## src/rtl/circuit.sv

```systemverilog
// Moore detector for the serial pattern 1101 (oldest bit first), overlaps allowed.
// z is decoded purely from the registered state, so there is no path from w to z.
module circuit (
  input  logic clk,
  input  logic rst,
  input  logic w,
  output logic z
);

  typedef enum logic [2:0] {
    S0 = 3'b000,
    S1 = 3'b001,
    S2 = 3'b010,
    S3 = 3'b011,
    S4 = 3'b100
  } state_t;

  state_t state_q, state_d;

  // Reset is active-low and asynchronous: any partial match is discarded at once.
  always_ff @(posedge clk or negedge rst) begin
    if (!rst) begin
      state_q <= S0;
    end else begin
      state_q <= state_d;
    end
  end

  // Each state is the longest prefix of 1101 matched so far. Unused encodings return to S0.
  always_comb begin
    state_d = S0;
    unique case (state_q)
      S0:      state_d = w ? S1 : S0;
      S1:      state_d = w ? S2 : S0;
      S2:      state_d = w ? S2 : S3;
      S3:      state_d = w ? S4 : S0;
      S4:      state_d = w ? S2 : S0;
      default: state_d = S0;
    endcase
  end

  always_comb begin
    z = 1'b0;
    if (state_q == S4) begin
      z = 1'b1;
    end
  end

endmodule

```

## config.mk

```make
export PLATFORM = ihp-sg13g2
export DESIGN_NAME = circuit
export DESIGN_NICKNAME = d
export VERILOG_FILES = /design/src/rtl/circuit.sv
export SDC_FILE = /design/constraint.sdc
export NUM_CORES = 1
export LEC_CHECK = 0
export CAP_MARGIN = 25
export CORE_AREA = 18 18 81 84
export CTS_CLUSTER_DIAMETER = 120
export DETAILED_ROUTE_END_ITERATION = 16
export DIE_AREA = 0 0 99 102
export DONT_BUFFER_PORTS = 1
export MAX_ROUTING_LAYER = Metal4
export PLACE_DENSITY = 0.3
export SLEW_MARGIN = 30
export SYNTH_ARGS = -nofsm -noshare
export SYNTH_HDL_FRONTEND = slang
export SYNTH_SLANG_ARGS = --single-unit
```

## constraint.sdc

```tcl
create_clock -name clk -period 0.8 [get_ports clk]
set_input_delay 0.04 -clock clk [delete_from_list [all_inputs] [get_ports clk]]
set_output_delay 0.04 -clock clk [all_outputs]
set_load 0.1 [all_outputs]
```

## ihp-sg13g2_excerpts/config.mk

```make
# From ihp-sg13g2/config.mk (excerpt)
# The design's config.mk overrides what is set with ?=.
export DONT_USE_CELLS += \
sg13g2_lgcp_1 \
sg13g2_sighold \
sg13g2_slgcp_1 \
sg13g2_dfrbp_2
export CORE_MARGIN ?= 17.5
export PLACE_DENSITY ?= 0.65
export MIN_ROUTING_LAYER    ?= Metal2
export MAX_ROUTING_LAYER    ?= Metal5
```

## ihp-sg13g2_excerpts/tech.lef

```lef
# From ihp-sg13g2/lef/sg13g2_tech.lef (excerpt)
LAYER Metal2
  TYPE ROUTING ;
  DIRECTION VERTICAL ;
  PITCH 0.48 ;
  WIDTH 0.20 ;
END Metal2
LAYER Metal3
  TYPE ROUTING ;
  DIRECTION HORIZONTAL ;
  PITCH 0.42 ;
  WIDTH 0.20 ;
END Metal3
LAYER Metal4
  TYPE ROUTING ;
  DIRECTION VERTICAL ;
  PITCH 0.48 ;
  WIDTH 0.20 ;
END Metal4
LAYER Metal5
  TYPE ROUTING ;
  DIRECTION HORIZONTAL ;
  PITCH 0.42 ;
  WIDTH 0.20 ;
END Metal5
# From ihp-sg13g2/lef/sg13g2_stdcell.lef (excerpt)
SITE CoreSite
  CLASS CORE ;
  SIZE 0.48 BY 3.78 ;
END CoreSite
```

## ihp-sg13g2_excerpts/setRC.tcl

```tcl
# From ihp-sg13g2/setRC.tcl (excerpt)
# Resistance in kohm and capacitance in pF, per um of wire. Final timing uses extracted values instead.
set_layer_rc -layer Metal2 -resistance 2.53519E-03 -capacitance 1.69121E-04
set_layer_rc -layer Metal3 -resistance 1.54329E-03 -capacitance 1.82832E-04
set_layer_rc -layer Metal4 -resistance 6.31424E-04 -capacitance 1.66454E-04
set_layer_rc -layer Metal5 -resistance 6.84051E-04 -capacitance 8.57431E-05
set_wire_rc -signal -resistance 2.07259E-03 -capacitance 1.73072E-04
set_wire_rc -clock -resistance 2.48603E-03 -capacitance 1.44812E-04
```

## ihp-sg13g2_excerpts/cells.lib

```liberty
/* Parts of the Liberty data used for synthesis and timing (excerpt, values as in the source).
   Cells: for some kinds of gate, the type with the most total area after synthesis of the first
   run. It also covers part of the worst setup path after synthesis of the first run. Some of that
   path's arcs have their delay table, with only the index points near the path's slews and loads.
   The other tables are samples, cut to their first index points. Everything else is left out. */
/* ihp-sg13g2/lib/sg13g2_stdcell_typ_1p20V_25C.lib */
library (sg13g2_stdcell_typ_1p20V_25C) {
  delay_model : table_lookup;
  capacitive_load_unit (1,pf);
  leakage_power_unit : "1pW";
  time_unit : "1ns";
  voltage_unit : "1V";
  nom_temperature : 25;
  nom_voltage : 1.2;
  operating_conditions (sg13g2_stdcell_typ_1p20V_25C) {
    process : 1;
    temperature : 25;
    voltage : 1.2;
  }
  power_lut_template (POWER_7x7ds1) {
    variable_1 : input_transition_time;
    variable_2 : total_output_net_capacitance;
  }
  lu_table_template (TIMING_DELAY_7x7ds1) {
    variable_1 : input_net_transition;
    variable_2 : total_output_net_capacitance;
  }
  power_lut_template (passive_POWER_7x1ds1) {
    variable_1 : input_transition_time;
  }
  cell (sg13g2_dfrbpq_1) {
    area : 48.9888;
    cell_leakage_power : 510.516;
    pin (Q) {
      direction : "output";
      function : "IQ";
      timing () {
        related_pin : "CLK";
        timing_sense : non_unate;
        timing_type : rising_edge;
        cell_rise (TIMING_DELAY_7x7ds1) {
          index_1 ("0.0186, 0.0966");
          index_2 ("0.001, 0.0234");
          values ( \
            "0.156312, 0.221556", \
            "0.193883, 0.259702" \
          );
        }
      }
    }
    pin (CLK) {
      direction : "input";
      capacitance : 0.00276968;
      rise_capacitance : 0.00296935;
      fall_capacitance : 0.00253673;
      internal_power () {
        rise_power (passive_POWER_7x1ds1) {
          index_1 ("0.0186, 0.0966, 0.174");
          values ( \
            "0.0110468, 0.0106605, 0.0106869" \
          );
        }
      }
    }
    pin (D) {
      direction : "input";
      capacitance : 0.00141962;
      rise_capacitance : 0.00140953;
      fall_capacitance : 0.00142972;
    }
    pin (RESET_B) {
      direction : "input";
      capacitance : 0.00508666;
      rise_capacitance : 0.00509659;
      fall_capacitance : 0.00507838;
    }
    ff (IQ,IQN) {
      clear : "RESET_B'";
      clocked_on : "CLK";
      next_state : "D";
    }
  }
  cell (sg13g2_inv_1) {
    area : 5.4432;
    pin (Y) {
      direction : "output";
      function : "!(A)";
      timing () {
        related_pin : "A";
        timing_sense : negative_unate;
        timing_type : combinational;
        cell_fall (TIMING_DELAY_7x7ds1) {
          index_1 ("0.0186, 0.0966, 0.174");
          index_2 ("0.001, 0.0234, 0.039");
          values ( \
            "0.0198838, 0.0721482, 0.106608", \
            "0.0396842, 0.11785, 0.155482", \
            "0.0504068, 0.151895, 0.196172" \
          );
        }
      }
    }
    pin (A) {
      direction : "input";
      capacitance : 0.00286745;
      rise_capacitance : 0.0029192;
      fall_capacitance : 0.00281571;
    }
  }
  cell (sg13g2_nor3_1) {
    area : 9.072;
    cell_leakage_power : 95.0841;
    pin (Y) {
      direction : "output";
      function : "!(A+B+C)";
      timing () {
        related_pin : "C";
        timing_sense : negative_unate;
        timing_type : combinational;
        cell_rise (TIMING_DELAY_7x7ds1) {
          index_1 ("0.0186, 0.0966, 0.174");
          index_2 ("0.0648, 0.108");
          values ( \
            "0.618077, 0.995398", \
            "0.648649, 1.02742", \
            "0.678887, 1.0568" \
          );
        }
      }
      internal_power () {
        related_pin : "C";
        rise_power (POWER_7x7ds1) {
          index_1 ("0.0186, 0.0966, 0.174");
          index_2 ("0.001, 0.0234");
          values ( \
            "0.00333837, 0.00370559", \
            "0.00318666, 0.00346449", \
            "0.00331901, 0.00340182" \
          );
        }
      }
    }
    pin (A) {
      direction : "input";
      capacitance : 0.00301098;
      rise_capacitance : 0.00297013;
      fall_capacitance : 0.00305182;
    }
    pin (B) {
      direction : "input";
      capacitance : 0.00302226;
      rise_capacitance : 0.00301265;
      fall_capacitance : 0.00303188;
    }
    pin (C) {
      direction : "input";
      capacitance : 0.00289876;
      rise_capacitance : 0.00297618;
      fall_capacitance : 0.00282134;
    }
  }
  cell (sg13g2_xnor2_1) {
    area : 14.5152;
    cell_leakage_power : 194.767;
    pin (Y) {
      direction : "output";
      function : "!(A^B)";
    }
    pin (A) {
      direction : "input";
      capacitance : 0.00562179;
      rise_capacitance : 0.00565498;
      fall_capacitance : 0.0055886;
    }
    pin (B) {
      direction : "input";
      capacitance : 0.00508831;
      rise_capacitance : 0.00510961;
      fall_capacitance : 0.00506701;
    }
  }
}
```

; ---- After elaboration in Yosys (flattened, before gate mapping)
; Index checks and enable logic that the tools add are counted.
[word_totals]
reg_bits = 3
input_bits = 3
out_inout_bits = 1
elab_cells = 13
[op_classes]
eq_ne = 4
muxes = 6
reduce_logical = 2
[op_table]
columns = operator, count
row1 = case mux 3 bit (4 select lines), 1
row2 = equality test 3 x 2 -> 1 bit (second input constant), 2
row3 = equality test 3 x 1 -> 1 bit (second input constant), 1
row4 = equality test 3 bit (second input constant), 1
row5 = logical NOT 3 bit, 1
row6 = 2-to-1 mux 1 bit, 3
row7 = 2-to-1 mux 3 bit, 1
row8 = 2-to-1 mux 2 bit, 1
row9 = OR reduction 2 bit, 1

; ---- Longest topological paths before layout
; Gate-level depths: netlist of the first run.
[depth]
word_depth = 3
depth_mapped = 3
ltp_nobuf = 3

; ---- Worst setup path after synthesis of the first run
; Ideal clock, no wire load.
[synth_path]
path_type = reg-to-output
from = register state_q[2]
to = output port z
t_arrival_ps = 1151
required_ps = 760
setup_slack_ps = -391
path_stages_with_launch = 3
path_buffers = 0
path_cell_list = dfrbpq_1 inv_1 nor3_1
[synth_via]
elab_chain_cells = 2
[synth_lines]
columns = element, line
row1 = from (decl), 18  ; state_t state_q, state_d;
row2 = from (signal assigned), 25  ; state_q <= state_d;
row3 = equality test 3 bit, 44  ; if (state_q == S4) begin
row4 = 2-to-1 mux 1 bit, 44
row5 = to (decl), 7  ; output logic z
; No other way between the ends.

; ---- Final worst setup path of the first run
; Ends and elaborated chain as after synthesis.

; ---- Cells and area after synthesis of the first run, for the excerpt's cell types
[synth_cells_by_type]
columns = cell_type, count, total_area_um2
row1 = dfrbpq_1, 3, 147.0
row2 = nor3_1, 2, 18.1
row3 = xnor2_1, 1, 14.5
row4 = inv_1, 2, 10.9
row5 = other types (6), 6, 59.9
row6 = all cells, 14, 250.4

; ---- Cell delays on the worst setup path before layout of the first run
; Ideal clock, no wire load.
[synth_launch]
path_type = reg-to-output
launch_clock_arrival_ns = 0.0000
[synth_path_arcs]
columns = cell_type, pins, edges, input_slew_ns, fanout, output_load_pF, arc_delay_ns
row1 = dfrbpq_1, CLK -> Q, rise -> rise, 0.0000, 4, 0.0113, 0.1772
row2 = inv_1, A -> Y, rise -> fall, 0.0566, 2, 0.0057, 0.0432
row3 = nor3_1, C -> Y, fall -> rise, 0.0311, 1, 0.1000, 0.9306
[synth_capture]
t_arrival_ns = 1.1511
required_ns = 0.7600
setup_slack_ns = -0.3911

==> flow_summary.toml, run 1 <==
[outcome]
status = "finished clean"

[route]
vias = 110
via_per_inst = 5.500
final_antenna_net_count = 0
routedWlPerCell_um = 27.95
drt_iter0_drc = 11
dr.pass1.iters = 2
routed_wl_um = 559
drc = 0

[yosys]
synth_top_area_frac = 0.5870
syn-cell-area_um2 = 250.4
synth_cells = 14
synth_largest_area_cell = "dfrbpq_1"
ys_warn_count = 1
synth_seq_cells = 3
yosysUniqueCellTypes = 10
seq_area_frac_synth = 0.5870
synthTopCellsByArea = "dfrbpq_1, nor3_1, xnor2_1"
synth_fp_nets = 17
synth.avg_cell_area_um2 = 17.88

[floorplan]
coreArea_um2 = 4010
die_h_um = 102
nWellTaps = 0
dieArea_um2 = 10100
chipWidth_um = 99
row_count = 17
io_pins = 4
initial_core_util = 0.06244

[global_route]
antenna_found_initial = 0
overflow = 0
grt_pass1_wl_um = 741
grt.total_usage = 0.01296
grt_pass1_vias = 108
grt_max_degree = 7

[sta]
tns_ns = 0
slew_headroom = 0.9471
fin_crit_sh = 0.8955
slew_viol_final = 0
layout_min_cycle_time_ns = 0.7164
setup_viol = 0
drv_fanout = 0
hold_violations = 0
fmax_mhz = 1396
worst_pin_slew_ns = 0.1327
clock_skew_ns = 0.001164
rsz0062_at_grt = "false"

[final_layout]
design_area_um2 = 321.1
nFillCells = 312
largest_registers = "state_q: 3 flops"
fin_cells = 20
largest_register = "state_q"
largest_register_ffs = 3
area_growth_pct = 28.26
drive_above_1_share = 0.2500
fin_nets = 24
antenna-diode-count = 0

[placed_design]
io_buffers = 0
place_congestion = 0.5558
place_inst = 15
dpl_cell_area_um2 = 272.2

[cts]
htreeDepth = 1
cts_hold_buf = 1
cts_tree = "built"
clock-root-buffer = "buf_2"
clock-sinks = 3
clock_latency_ns = 0.14
max-clock-path-buffers = 2
ctsResizeCount = 0
cts_setup_buffers = 0
path_clk_slew_ns = 0.03
cts_inserted_buffers = 3

[worst_setup_path]
start_kind = "flop"
cp_data_required_time_ns = 0.76
slowest_stage = "dfrbpq_1"
r2r_setup_slack_ns = 0.13
worstSetupPathType = "reg2out"
arrival_ns = 0.68
crit_path_end_kind = "output pin"
path_cells = "inv_1 > nor3_2 > buf_4"
critical_path.max_stage_delay_ns = 0.21
path_max_fanout = 4

[pwr]
max-vdd-ir-drop_mv = 5.753
leakagePower_nw = 229.2
power_mw = 0.5395
power_density_nw_per_um2 = 1680

[run]
cap_violations = 0

[worst_hold_path]
hold_class = "in2reg"
[per-layer routing]
| layer | track usage | vias up | share of wire | routed length (um) |
|---|---|---|---|---|
| Metal1 | - | 61 | - | - |
| Metal2 | 0.02351 | 47 | 0.54 | 301 |
| Metal3 | 0.01486 | 2 | 0.45 | 250 |
| Metal4 | 0 | 0 | 0.013 | 7 |
| Metal5 | - | - | 0 | 0 |
[stage by stage]
stage,util,setup slack (ns),hold slack [ns]
after global placement,0.06787,0.1972,0.1391
after CTS,0.08009,0.07899,0.02893
after detailed placement,0.06787,0.1471,0.1393
after global routing,0.08009,0.04541,0.02634
after floorplan,-,0.03664,0.1370
final,0.08009,0.08364,0.02841
[cell usage after synthesis]
cell / number
nand3_1: 1
nor2_1: 1
dfrbpq_1: 3
xnor2_1: 1
nand2b_1: 1
inv_1: 2
nand3b_1: 1
o21ai_1: 1
a21o_1: 1
nor3_1: 2
[final timing paths]
| check | to | startpoint | cells past startpoint |
|---|---|---|---|
| max in group asynchronous | state_q[2] | rst | 1 |
| hold / removal | state_q[0] | w | 2 |
| min in group asynchronous | state_q[0] | rst | 1 |
| setup / recovery | z | state_q[2] | 3 |
| setup reg to reg | state_q[1] | state_q[1] | 3 |
| hold reg to reg | state_q[0] | state_q[2] | 1 |
[worst max-delay path: cells and delay by family, from the launching register on]
kind          cells  cell delay, ns
simple gates      1            0.07
buf+inv           2            0.25
flops             1            0.21
[layout by cell type (no fill, tap or decap), drive strengths merged]
cell	count
nand3	1
nor3	2
inv	3
o21ai	1
xnor2	1
nand2b	1
buf	4
nand3b	1
dlygate4sd3	1
nor2	1
a21o	1
dfrbpq	3
[power breakdown]
group / switching (mW) / internal, mW
Clock: 0.0506 / 0.0768
Sequential: 0.0423 / 0.274
Combinational: 0.0475 / 0.0478
[cells by family after synthesis]
| kind of cell | count (synthesis) | synth area share |
|---|---|---|
| AND/OR/NAND/NOR | 6 | 0.2246 |
| flip-flops | 3 | 0.5870 |
| AO/OA/AOI/OAI | 2 | 0.08696 |
| buffers and inverters | 2 | 0.04348 |
| XOR/XNOR | 1 | 0.05797 |
[cell type report]
class,count,area (um^2),share of cell area
clock buffer,3,27.22,0.08475
inverter,2,10.89,0.03390
multi-input combinational,9,99.79,0.3107
clock inverter,1,5.443,0.01695
sequential,3,147.0,0.4576
timing repair buffer,2,30.84,0.09605
Note: power is estimated with default switching activity, not from simulation.
==> run 2, diff against run 1 <==
--- a/config.mk
+++ b/config.mk
@@ -12,4 +12,5 @@
 export DIE_AREA = 0 0 99 102
 export DONT_BUFFER_PORTS = 1
+export HOLD_SLACK_MARGIN = 0.15
 export MAX_ROUTING_LAYER = Metal4
 export PLACE_DENSITY = 0.3
==> constraint.sdc (replaced) <==
create_clock -name clk -period 0.8 [get_ports clk]
set_input_delay 0.12 -clock clk [delete_from_list [all_inputs] [get_ports clk]]
set_output_delay 0.12 -clock clk [all_outputs]
set_load 0.1 [all_outputs]
==> run 2 against run 1 <==
Against the previous run:
- utilization is 0.72 points higher
- combinational power grew 11%
- critical path depth unchanged
- flip-flop and latch count is the same
- global-route usage up 0.13 points
- critical path type unchanged
- largest power group unchanged
==> flow_summary.toml, run 2 (same netlist as run 1, synthesis figures left out) <==
[final_layout]
drive_above_1_share = 0.3333
seq_area_um2 = 148.8
antenna-diode-count = 0
largest_register = "state_q"
area_growth_pct = 39.86
nFillCells = 314
fin_nets = 25
design_area_um2 = 350.2
layout_common_cells = "buf_2, inv_1, dlygate4sd3_1, dfrbpq_1"
largest_registers = "state_q: 3 flops"
multiInputGateArea_um2 = 99.79
fin_util = 0.08733
largest_register_ffs = 3
final_common_cell = "buf_2"

[worst_setup_path]
reg2reg_from = "state_q[1]"
worstSetupPathType = "reg2out"
cp_data_required_time_ns = 0.68
r2r-end = "state_q[1]"
crit_path_start = "state_q[2]"
path_max_fanout = 4
start_kind = "flop"
ff2ff_path_depth = 3
arrival_ns = 0.62
crit_path_end_kind = "output pin"
r2r_setup_slack_ns = 0.13

[floorplan]
nWellTaps = 0
coreArea_um2 = 4010
chipWidth_um = 99
row_count = 17
initial_core_util = 0.06244
dieArea_um2 = 10100
die_h_um = 102
io_pins = 4

[worst_hold_path]
hp-start = "w"
hold_class = "in2reg"
holdPathEnd = "state_q[1]"
whs_path_depth = 3

[cts]
cts_setup_buffers = 0
clock_latency_ns = 0.14
htreeDepth = 1
cts_inserted_buffers = 3
clock-sinks = 3
cts_tree = "built"
max-clock-path-buffers = 2
clock-root-buffer = "buf_2"
path_clk_slew_ns = 0.03

[global_route]
grt_pass1_wl_um = 849
overflow = 0
grt_max_degree = 7
grt_pass1_vias = 122
grt.total_usage = 0.01425
antenna_found_initial = 0

[sta]
worst_pin_slew_ns = 0.1321
slew_headroom = 0.9473
hold_slack_ns = 0.2001
layout_min_cycle_time_ns = 0.7440
setup_viol = 0
fin_crit_sh = 0.9300
hold_violations = 0
rsz0062_at_grt = "false"
slew_viol_final = 0
clock_skew_ns = 0.002188
fmax_mhz = 1344
drv_fanout = 0
tns_ns = 0
layout_setup_ws_ns = 0.05604

[route]
vias = 110
routedWlPerCell_um = 28.29
drt_iter0_drc = 18
drc = 0
via_per_inst = 5.238
dr.pass1.iters = 2
final_antenna_net_count = 0
routed_wl_um = 594

[pwr]
clkPwrFrac = 0.233
comb_power_share = 0.191
max-vdd-ir-drop_mv = 2.183
p_switching_mw = 0.1457
switching_share = 0.2632
p_int_mw = 0.4078
pwr-share-seq = 0.576
leakagePower_nw = 227.8
power_density_nw_per_um2 = 1581

[outcome]
status = "finished clean"

[run]
cap_violations = 0

[placed_design]
dpl_cell_area_um2 = 275.8
io_buffers = 0
place_congestion = 0.5557
dp_slack_ns = 0.1473
## run 2: cell types whose count changed in the layout (fill, tap and decap cells not counted)
| cell | previous run | this run |
|---|---|---|
| dfrbpq_1 | 3 | 2 |
| buf_4 | 1 | 0 |
| dlygate4sd3_1 | 1 | 2 |
| inv_2 | 0 | 1 |
| inv_1 | 3 | 2 |
| buf_8 | 0 | 1 |
| dfrbpq_2 | 0 | 1 |
## run 2: worst max path at each step
stage	endpoint	depth (start not counted)	slack [ns]
5_1_grt	z	3	0.02
6_report	z	3	0.06
3_3_place_gp	z	3	0.19
4_1_cts	z	3	0.02
2_1_floorplan	z	2	-0.04
3_5_place_dp	state_q[1]	3	0.15
## run 2: critical path, stage by stage (launching register included)
cell      delay, ns
dfrbpq_2       0.20
inv_2          0.04
nor3_2         0.11
buf_8          0.14
## run 2: cell type report
class / count / area share
Clock buffer: 3 / 0.07772
Clock inverter: 1 / 0.01554
Inverter: 2 / 0.03627
Multi-Input combinational cell: 9 / 0.2850
Sequential cell: 3 / 0.4249
Timing Repair Buffer: 3 / 0.1606
## run 2: metal layers
layer	vias up	wire length (um)	track usage
Metal1	62	-	-
Metal2	48	323	0.02492
Metal3	0	271	0.01709
Metal4	0	0	0
Metal5	-	0	-
## run 2: repair_timing
| action | 4_1_cts | 5_1_grt |
|---|---|---|
| gates resized for setup | 0 | 1 |
| hold buffers | 2 | 0 |
| endpoints found under the hold margin | 6 | 0 |
| setup endpoints to repair | 0 | 1 |
## run 2: per-stage QoR
stage               power, mW  instances
finish                 0.5538         21
global route           0.5806         21
CTS                    0.5489         21
detailed placement     0.4127         15
global placement       0.3971         15
floorplan              0.3847         14
## run 2: power by group through the flow
stage	logic (mW)	registers, mW	clock network (mW)
4_1_cts	0.101	0.319	0.129
6_report	0.106	0.319	0.129
5_1_grt	0.115	0.323	0.142
3_5_place_dp	0.0921	0.321	0
2_1_floorplan	0.0755	0.309	0
3_3_place_gp	0.0848	0.312	0
